## src/rtl/contador_bcd_pkg.sv

```systemverilog
// contador_bcd_pkg
//   Shared definitions for the single-digit BCD counter slice.
//   - BCD_W / BCD_MAX : digit width and last decimal value before wrap.
//   - bcd_t / seg_t   : digit and 7-segment pattern types.
//   - SEG_0..SEG_9    : active-high segment patterns, bit order {g,f,e,d,c,b,a}.
//   - SEG_BLANK       : all segments off, shown for non-decimal codes.
//   - bcd_seg()       : digit-to-pattern lookup used by the decoder.
package contador_bcd_pkg;

  localparam int BCD_W   = 4;
  localparam int BCD_MAX = 9;

  typedef logic [BCD_W-1:0] bcd_t;
  typedef logic [6:0]       seg_t;

  //                            gfedcba
  localparam seg_t SEG_0     = 7'b0111111;
  localparam seg_t SEG_1     = 7'b0000110;
  localparam seg_t SEG_2     = 7'b1011011;
  localparam seg_t SEG_3     = 7'b1001111;
  localparam seg_t SEG_4     = 7'b1100110;
  localparam seg_t SEG_5     = 7'b1101101;
  localparam seg_t SEG_6     = 7'b1111101;
  localparam seg_t SEG_7     = 7'b0000111;
  localparam seg_t SEG_8     = 7'b1111111;
  localparam seg_t SEG_9     = 7'b1101111;
  localparam seg_t SEG_BLANK = 7'b0000000;

  // Codes 10..15 are not decimal digits; they render as a dark digit so a
  // corrupted counter is visible rather than showing a plausible number.
  function automatic seg_t bcd_seg(input bcd_t d);
    case (d)
      4'd0:    bcd_seg = SEG_0;
      4'd1:    bcd_seg = SEG_1;
      4'd2:    bcd_seg = SEG_2;
      4'd3:    bcd_seg = SEG_3;
      4'd4:    bcd_seg = SEG_4;
      4'd5:    bcd_seg = SEG_5;
      4'd6:    bcd_seg = SEG_6;
      4'd7:    bcd_seg = SEG_7;
      4'd8:    bcd_seg = SEG_8;
      4'd9:    bcd_seg = SEG_9;
      default: bcd_seg = SEG_BLANK;
    endcase
  endfunction

endpackage

```

## src/rtl/contador_bcd_bcd_to_7seg.sv

```systemverilog
// bcd_to_7seg
//   Purely combinational BCD digit to 7-segment decoder.
//   Ports:
//     bcd  in  4  digit code 0..15
//     seg  out 7  segments {g,f,e,d,c,b,a}, active-high; blank for 10..15
module bcd_to_7seg
  import contador_bcd_pkg::*;
(
  input  bcd_t bcd,
  output seg_t seg
);

  always_comb begin
    seg = SEG_BLANK;
    seg = bcd_seg(bcd);
  end

endmodule

```

## src/rtl/contador_bcd.sv

```systemverilog
// contador_bcd
//   Single-digit synchronous BCD up-counter (0..MAX_COUNT, then wraps to 0),
//   advanced only on rising clk edges where clk_en is high. tc lets digits be
//   cascaded: the next digit's clk_en is this digit's tc.
//   Optional build macro: CONTADOR_BCD_SEG7_EN adds the seg output with a
//   combinational 7-segment decode of sal.
//   Parameters:
//     MAX_COUNT  last value before wrap, legal 1..15 (default 9)
//     WIDTH      counter width, must be 4
//   Ports:
//     clk     in   1  rising-edge clock
//     rst     in   1  asynchronous, active-high reset (sal -> 0 immediately)
//     clk_en  in   1  count enable
//     sal     out  4  current count, registered
//     tc      out  1  clk_en && sal == MAX_COUNT (combinational)
//     seg     out  7  {g,f,e,d,c,b,a} active-high (CONTADOR_BCD_SEG7_EN only)
module contador_bcd
  import contador_bcd_pkg::*;
#(
  parameter int MAX_COUNT = BCD_MAX,
  parameter int WIDTH     = BCD_W
) (
  input  logic             clk,
  input  logic             rst,
  input  logic             clk_en,
  output logic [WIDTH-1:0] sal,
`ifdef CONTADOR_BCD_SEG7_EN
  output logic [6:0]       seg,
`endif
  output logic             tc
);

  // Configuration errors stop elaboration instead of building a bad counter.
  if (WIDTH != BCD_W) begin : g_bad_width
    $error("contador_bcd: WIDTH must be 4");
  end
  if (MAX_COUNT < 1 || MAX_COUNT > 15) begin : g_bad_max
    $error("contador_bcd: MAX_COUNT must be in 1..15");
  end

  localparam logic [WIDTH-1:0] MAX_V = WIDTH'(MAX_COUNT);

  // Declaration value gives a known zero at power-up even with no reset pulse.
  logic [WIDTH-1:0] cnt_q = '0;
  logic [WIDTH-1:0] cnt_d;
  logic             at_max;

  // ">=" rather than "==" folds the unreachable codes above MAX_COUNT back to
  // zero on the next enabled edge, so a corrupted value cannot persist.
  assign at_max = (cnt_q >= MAX_V);

  always_comb begin
    cnt_d = cnt_q;
    if (clk_en) cnt_d = at_max ? '0 : cnt_q + WIDTH'(1);
  end

  always_ff @(posedge clk or posedge rst) begin
    if (rst) cnt_q <= '0;
    else     cnt_q <= cnt_d;
  end

  assign sal = cnt_q;

  // Exact compare: an illegal code (above MAX_COUNT) wraps but is not a
  // genuine terminal count and must not ripple into the next digit.
  assign tc  = clk_en & (cnt_q == MAX_V);

`ifdef CONTADOR_BCD_SEG7_EN
  seg_t seg_w;

  bcd_to_7seg u_seg (
    .bcd (bcd_t'(cnt_q)),
    .seg (seg_w)
  );

  assign seg = seg_w;
`endif

endmodule

```

## config.mk

```make
export PLATFORM = ihp-sg13g2
export DESIGN_NAME = contador_bcd
export DESIGN_NICKNAME = d
export VERILOG_FILES = /design/src/rtl/contador_bcd_pkg.sv /design/src/rtl/contador_bcd_bcd_to_7seg.sv /design/src/rtl/contador_bcd.sv
export SDC_FILE = /design/constraint.sdc
export NUM_CORES = 1
export LEC_CHECK = 0
export CORE_AREA = 35 35 98 101
export CTS_BUF_LIST = sg13g2_buf_16
export CTS_CLUSTER_DIAMETER = 100
export DETAILED_ROUTE_END_ITERATION = 8
export DIE_AREA = 0 0 133 136
export DONT_BUFFER_PORTS = 1
export HOLD_SLACK_MARGIN = 0.1
export PLACE_DENSITY = 0.3
export SYNTH_ARGS = -nofsm -noshare
export SYNTH_HDL_FRONTEND = slang
export SYNTH_HIERARCHICAL = 1
export SYNTH_SLANG_ARGS = --single-unit
```

## constraint.sdc

```tcl
create_clock -name clk -period 0.8 [get_ports clk]
set_clock_uncertainty 0.15 [all_clocks]
set_input_delay 0.04 -clock clk [delete_from_list [all_inputs] [get_ports clk]]
set_output_delay 0.04 -clock clk [all_outputs]
set_load 0.005 [all_outputs]
```

# == Word-level counts from Yosys, hierarchy flattened ==
# Cells that the tools add are included.
# Widths: inputs -> output; s select.
# totals
n_memories,0
ramBits,0
register_bits,4
word_cells,6
romBits,0
latchBits,0
# op_classes
bitwise,1
muxes,1
shift,0
n_lt_le_gt_ge,1
n_div,0
n_mul,0
n_eq_ne,1
add_sub_neg,1
reduce_logical,0
# op_table
cell,n
$add 4x1->4 const B,1
$eq 4x4->1 const B,1
$ge 4x4->1 const B,1
$mux 4,1
$and 1x1->1,1

# == Logic depth before layout (Yosys ltp) ==
# Gate-level depths: netlist (run 1).
# depth
depth_word,2
ltp_mapped,3

# == Worst setup path before layout (run 1) ==
# Ideal clock, no wire load.
# synth_timing
path_type,flip-flop to flip-flop
from,"register cnt_q[3], in the netlist sal[3]"
to,"register cnt_q[2], in the netlist sal[2]"
n_path_buf,0
slack_ns,0.039
period_less_slack_ns,0.761
t_arrival_ns,0.480
path_stages_with_launch,4
cell_sequence,dfrbpq_1 -> inv_4 -> nand4_1 -> o21ai_1
# synth_between
elab_chain_len,2
# synth_lines
item,line,text
"start, declared",contador_bcd.sv:44,logic [WIDTH-1:0] cnt_q = '0;
"start signal, assigned",contador_bcd.sv:59,else cnt_q <= cnt_d;
$ge 4x4->1,contador_bcd.sv:50,assign at_max = (cnt_q >= MAX_V);
$mux 4,contador_bcd.sv:54,if (clk_en) cnt_d = at_max ? '0 : cnt_q + WIDTH'(1);
# Every way passes these cells.
# A chain may end at the register's enable or synchronous reset.

# == Final worst setup path (run 1) ==
# layout_timing
from,"register cnt_q[2], in the netlist sal[2]"
to,output port tc
# layout_between
elab_chain_len,2
# layout_lines
item,line,text
$eq 4x4->1,contador_bcd.sv:66,assign tc = clk_en & (cnt_q == MAX_V);
$and 1x1->1,contador_bcd.sv:66,
"end, declared",contador_bcd.sv:30,output logic tc
# Every way passes these cells.

==> metrics, run 1 <==
outcome complete, but fails checks; failing checks hold timing; total core area 3803 um^2; initial antenna violation count 0; FP Rows 16; setup_tns 0 ns; Post-synth top cells o21ai_1 (7), dfrbpq_1 (4), inv_1 (4); vias in the first global route 208; fmax 1300 MHz; MaxCap Viol Count 0; post-synthesis sequential area ratio 52.94%; max_slew headroom 94.96%; hpwl dp 866 um; Clock Tree Buf Depth 2; Tapcells 0; Hold Fails Final Rpt 4; Wirelength per Cell 25.71 um; Ys Warns 3; Critical Path RT 0.61 ns; GRT overflow 0; Avg Cell Area, Syn 15.42 um^2; Worst-path clk slew 0.02 ns; cell taking the most area after synthesis dfrbpq_1; Synth Flop Type dfrbpq_1; Slew Viols, Final 0; H-tree depth 1; Startpoint Class register; Syn-to-layout area delta 67.65%; die area 18090 um^2; GRT Total Usage 0.8081%; ranking of synthesized cells by area dfrbpq_1 (53%), o21ai_1 (17%), inv_1 (5.9%); placed insts 32; chip height 136 um; clk sinks 4; static leakage power 202.3 nW; post-route clock period utilization 96.17%; Initial Utilization 9.733%; worst hold path class in2reg; Peak VDD IR 0.006392 V; Vias/cell 5.289; # diodes 0; Final GP Congestion 0.4659; Iter 0 DRT Violations 2; Final nets 43; post-layout min period 0.7694 ns; RSZ-0062 raised after global routing yes; Synth Cell Area 370.1 um^2; max-fanout violation count 0; Mapped Cells 24; count leader, synth o21ai_1; slew at the pin closest to its max-slew limit 0.1264 ns; CTS Hold Buffers Added 1; final setup violating endpoints 0; CP Max Fanout 7; DR pass1 iterations 3; PortBufs 0; PwrDens 2084 nW/um^2; io pins 8; CP endpoint kind primary output; Synthesized Nets 27; # DRC 0; flops & latches, synth 4; CTS tree built; Worst R2R Path Depth 4; global-route wire length before repair 1425 um; worst hold stages 1; CP Class reg2out; largest net degree at the start of global routing 8; Num CTS Buffers 3; worst skew pair latency 0.11 ns; CTS root buffer buf_16; max FFs per register 4; Non-Filler Instances 38; Distinct cells, synth 11; Worst EP arrival 0.58 ns; Post-DRT Antenna Nets 0; WHS -0.1428 ns; FILL cells 286; DRT Wirelength 977 um; Vias 201; share of cells above drive strength 1 31.58%; top-area cell type share of the netlist area 52.94%; Die Wd 133 um
-- power breakdown --
group	internal, mW	total [mW]	switching, mW
clock	0.543	0.636	0.0930
combinational	0.0952	0.196	0.100
sequential	0.389	0.462	0.0729
-- layout by cell type, fill, tap and decap left out, drive strengths merged --
cell type	synthesis	final
buf	0	13
dfrbpq	4	4
nand3	1	1
nor3	2	2
a21o	1	1
inv	5	5
nand2	1	1
dlygate4sd3	0	1
nand4	1	1
a21oi	1	1
o21ai	7	7
nor4	1	1
-- final timing paths --
| check | start | to | slack (ns) |
|---|---|---|---|
| worst max-delay path | sal[2] | tc | 0.03 |
| worst min-delay path | clk_en | sal[0] | -0.14 |
| worst max register to register | sal[0] | sal[2] | 0.03 |
| worst min register to register | sal[2] | sal[2] | 0.18 |
| max in group asynchronous | rst | sal[0] | 0.12 |
| min in group asynchronous | rst | sal[2] | 0.36 |
-- kinds of logic (layout without fill, tap and decap cells) --
group / after synthesis / count (layout) / synth area share [%]
compound gates: 9 / 9 / 23.04
buf+inv: 5 / 19 / 8.824
flops: 4 / 4 / 52.94
simple gates: 6 / 6 / 15.20
-- timing repair --
item / 4_1_cts / 5_1_grt
endpoints found under the hold margin: 9 / 5
resized for setup: 6 / 1
setup buffers: 0 / 2
gates cloned: 0 / 0
setup endpoints to repair: 2 / 5
pin swaps: 0 / 3
-- area by class of cell --
cell class | instances | area [um^2] | share of cell area [%]
Clock buffer | 3 | 136.1 | 21.93
Multi-Input combinational cell | 15 | 156.0 | 25.15
Inverter | 5 | 32.66 | 5.263
Sequential cell | 4 | 203.2 | 32.75
Timing Repair Buffer | 11 | 92.53 | 14.91
-- through the flow --
stage / instance area (um^2) / hold WS, ns / power (mW) / setup WS (ns) / utilization, %
6_report: 620.5 / -0.1428 / 1.293 / 0.03061 / 16.32
5_1_grt: 620.5 / -0.1379 / 1.357 / -0.01197 / 16.32
4_1_cts: 604.2 / -0.1421 / 1.302 / -0.002773 / 15.89
3_5_place_dp: 430.0 / -0.02026 / 0.6334 / -0.002531 / 11.31
3_3_place_gp: 430.0 / -0.01815 / 0.6468 / -0.005562 / 11.31
2_1_floorplan: 370.1 / -0.02890 / 0.5223 / 0.03935 / -
-- routing by layer --
layer	GRT usage, %	vias up	wire length (um)
Metal5	0	-	0
Metal4	0	0	0
Metal3	1.798	0	557
Metal2	1.369	84	420
Metal1	-	117	-
-- critical path, cell delays in order (launching register included) --
cell,delay [ns]
dfrbpq_2,0.21
nor4_2,0.14
buf_2,0.11
Note: power is estimated with default switching activity, not from simulation.
==> run 2: changes to the inputs <==
Settings changed: CTS_BUF_LIST sg13g2_buf_16 to unset.
==> metrics, run 2 (same netlist as run 1, synthesis figures left out) <==
outcome complete, but fails checks; failing checks hold timing; worst hold stages 1 (unchanged); CP endpoint kind primary output; CP top delay family flip-flops; Clock Power Share 14.3% (-35 points); CTS Hold Buffers Added 1 (unchanged); Register Area 203.2 um^2 (unchanged); Num CTS Buffers 3 (unchanged); FILL cells 296 (+3.5%); DR pass1 iterations 3 (unchanged); io pins 8 (unchanged); r2r startpoint sal[0]; fmax 1269 MHz (-2.4%); CP Class reg2out; Worst R2R Path Depth 4 (unchanged); FP Rows 16 (unchanged); Final GP Congestion 0.4659 (unchanged); pre-CTS setup slack -0.002531 ns (unchanged); total core area 3803 um^2 (unchanged); Final nets 45 (+4.7%); PwrDens 1509 nW/um^2 (-28%); Tapcells 0 (unchanged); chip height 136 um (unchanged); worst hold path class in2reg; Hold Fails Final Rpt 4 (unchanged); Iter 0 DRT Violations 1 (-1); most frequent cells in the layout buf_1 (8), o21ai_1 (7), buf_2 (7); static leakage power 203.5 nW (+0.60%); clk sinks 4 (unchanged); Clock Tree Buf Depth 2 (unchanged); worst reg-to-reg setup slack 0.02 ns (about the same); Multi-input gate area 163.3 um^2 (+4.7%); Worst-path clk slew 0.03 ns (about the same); # DRC 0 (unchanged); Hold Path Sink sal[0]; CP Max Fanout 5 (-2); Slew Viols, Final 0 (unchanged); GRT overflow 0 (unchanged); DRT Wirelength 1048 um (+7.3%); final setup violating endpoints 0 (unchanged); Worst path slowest cell dfrbpq_2; Cell Chain, Critical Path nand2_2 > nor4_2 > buf_2; # diodes 0 (unchanged); Worst R2R End sal[2]; largest net degree at the start of global routing 7 (-1); Peak VDD IR 0.008639 V (+35%); CP bufs+invs 1 (unchanged); GRT Total Usage 0.8966% (+0.089 points); max_slew headroom 94.99% (about the same); die area 18090 um^2 (unchanged); max FFs per register 4 (unchanged); Vias 214 (+6.5%); RSZ-0062 raised after global routing yes; Worst EP arrival 0.60 ns (+0.02 ns); slowest stage delay, CP 0.20 ns (about the same); H-tree depth 1 (unchanged); switching power 231.0 uW (-13%); global-route wire length before repair 1519 um (+6.6%); Syn-to-layout area delta 45.10%; vias in the first global route 224 (+7.7%); Wirelength per Cell 26.20 um (+1.9%); Initial Utilization 9.733% (unchanged); Critical Path RT 0.61 ns (about the same); post-route clock period utilization 98.52% (+2.3 points); post-layout min period 0.7882 ns (+0.01879 ns); Hold Startpoint clk_en; WHS -0.1608 ns (-0.01802 ns); Die Wd 133 um (unchanged); sw frac 28.50% (+7.9 points); internal power 579.2 uW (-44%); most common cell after layout, fill and taps aside buf_1; Vias/cell 5.350 (+1.1%); worst skew pair latency 0.13 ns (+0.02 ns); power share of the sequential group 55.9% (+20 points); setup ws final 0.01182 ns (-0.01879 ns); PortBufs 0 (unchanged); Util after Layout 14.12% (-2.2 points); CTS tree built; Comb pwr share 29.8% (+15 points); hpwl dp 866 um (unchanged); CTS root buffer buf_2; slew at the pin closest to its max-slew limit 0.1255 ns (-0.0009189 ns); Startpoint Class register; Post-DRT Antenna Nets 0 (unchanged); cell count along the critical path 3 (+1); max-fanout violation count 0 (unchanged); share of cells above drive strength 1 37.50% (+5.9 points); initial antenna violation count 0 (unchanged); MaxCap Viol Count 0 (unchanged)
## run 2: cell count changes in the layout (fill, tap and decap cells not counted)
cell,previous run,this run
nor3_1,2,1
nor3_2,0,1
buf_16,3,0
buf_2,2,7
## run 2: area by class of cell
class	count	area share (%)
Clock buffer	3	5.068
Inverter	5	6.081
Multi-Input combinational cell	15	30.41
Sequential cell	4	37.84
Timing Repair Buffer	13	20.61
## run 2: power groups by stage
stage / Combinational [mW] / Clock (mW) / Sequential, mW
final: 0.242 / 0.116 / 0.453
after global placement: 0.193 / 0 / 0.454
after global routing: 0.282 / 0.135 / 0.463
after CTS: 0.241 / 0.120 / 0.451
after detailed placement: 0.185 / 0 / 0.448
after floorplan: 0.0786 / 0 / 0.444
## run 2: per-stage QoR
step / power (mW) / hold WS, ns / instance area, um^2 / cells / setup TNS, ns
6_report: 0.8104 / -0.1608 / 537.1 / 40 / 0
5_1_grt: 0.8794 / -0.1697 / 537.1 / 40 / -0.08763
4_1_cts: 0.8122 / -0.1621 / 524.4 / 40 / -0.01339
3_5_place_dp: 0.6334 / -0.02026 / 430.0 / 32 / -0.002531
3_3_place_gp: 0.6468 / -0.01815 / 430.0 / 32 / -0.005562
2_1_floorplan: 0.5223 / -0.02890 / 370.1 / 24 / 0
## run 2: layer usage
layer	share of wire (%)	wire length, um	vias to the layer above	GRT usage [%]
Metal1	-	-	119	-
Metal2	42	445	95	1.420
Metal3	58	603	0	2.072
Metal4	0	0	0	0
Metal5	0	0	-	0
## run 2: worst max path at each step
| stage | startpoint | end |
|---|---|---|
| global route | sal[0] | tc |
| CTS | sal[0] | tc |
| global placement | sal[3] | sal[1] |
| detailed placement | sal[3] | sal[1] |
| finish | sal[0] | tc |
| floorplan | sal[3] | sal[2] |
## run 2: timing repair
| action | CTS | global route |
|---|---|---|
| endpoints found under the setup margin | 2 | 6 |
| hold endpoints to repair | 9 | 5 |
| resized for setup | 6 | 4 |
| setup buffers | 4 | 0 |
| pin swaps | 0 | 4 |
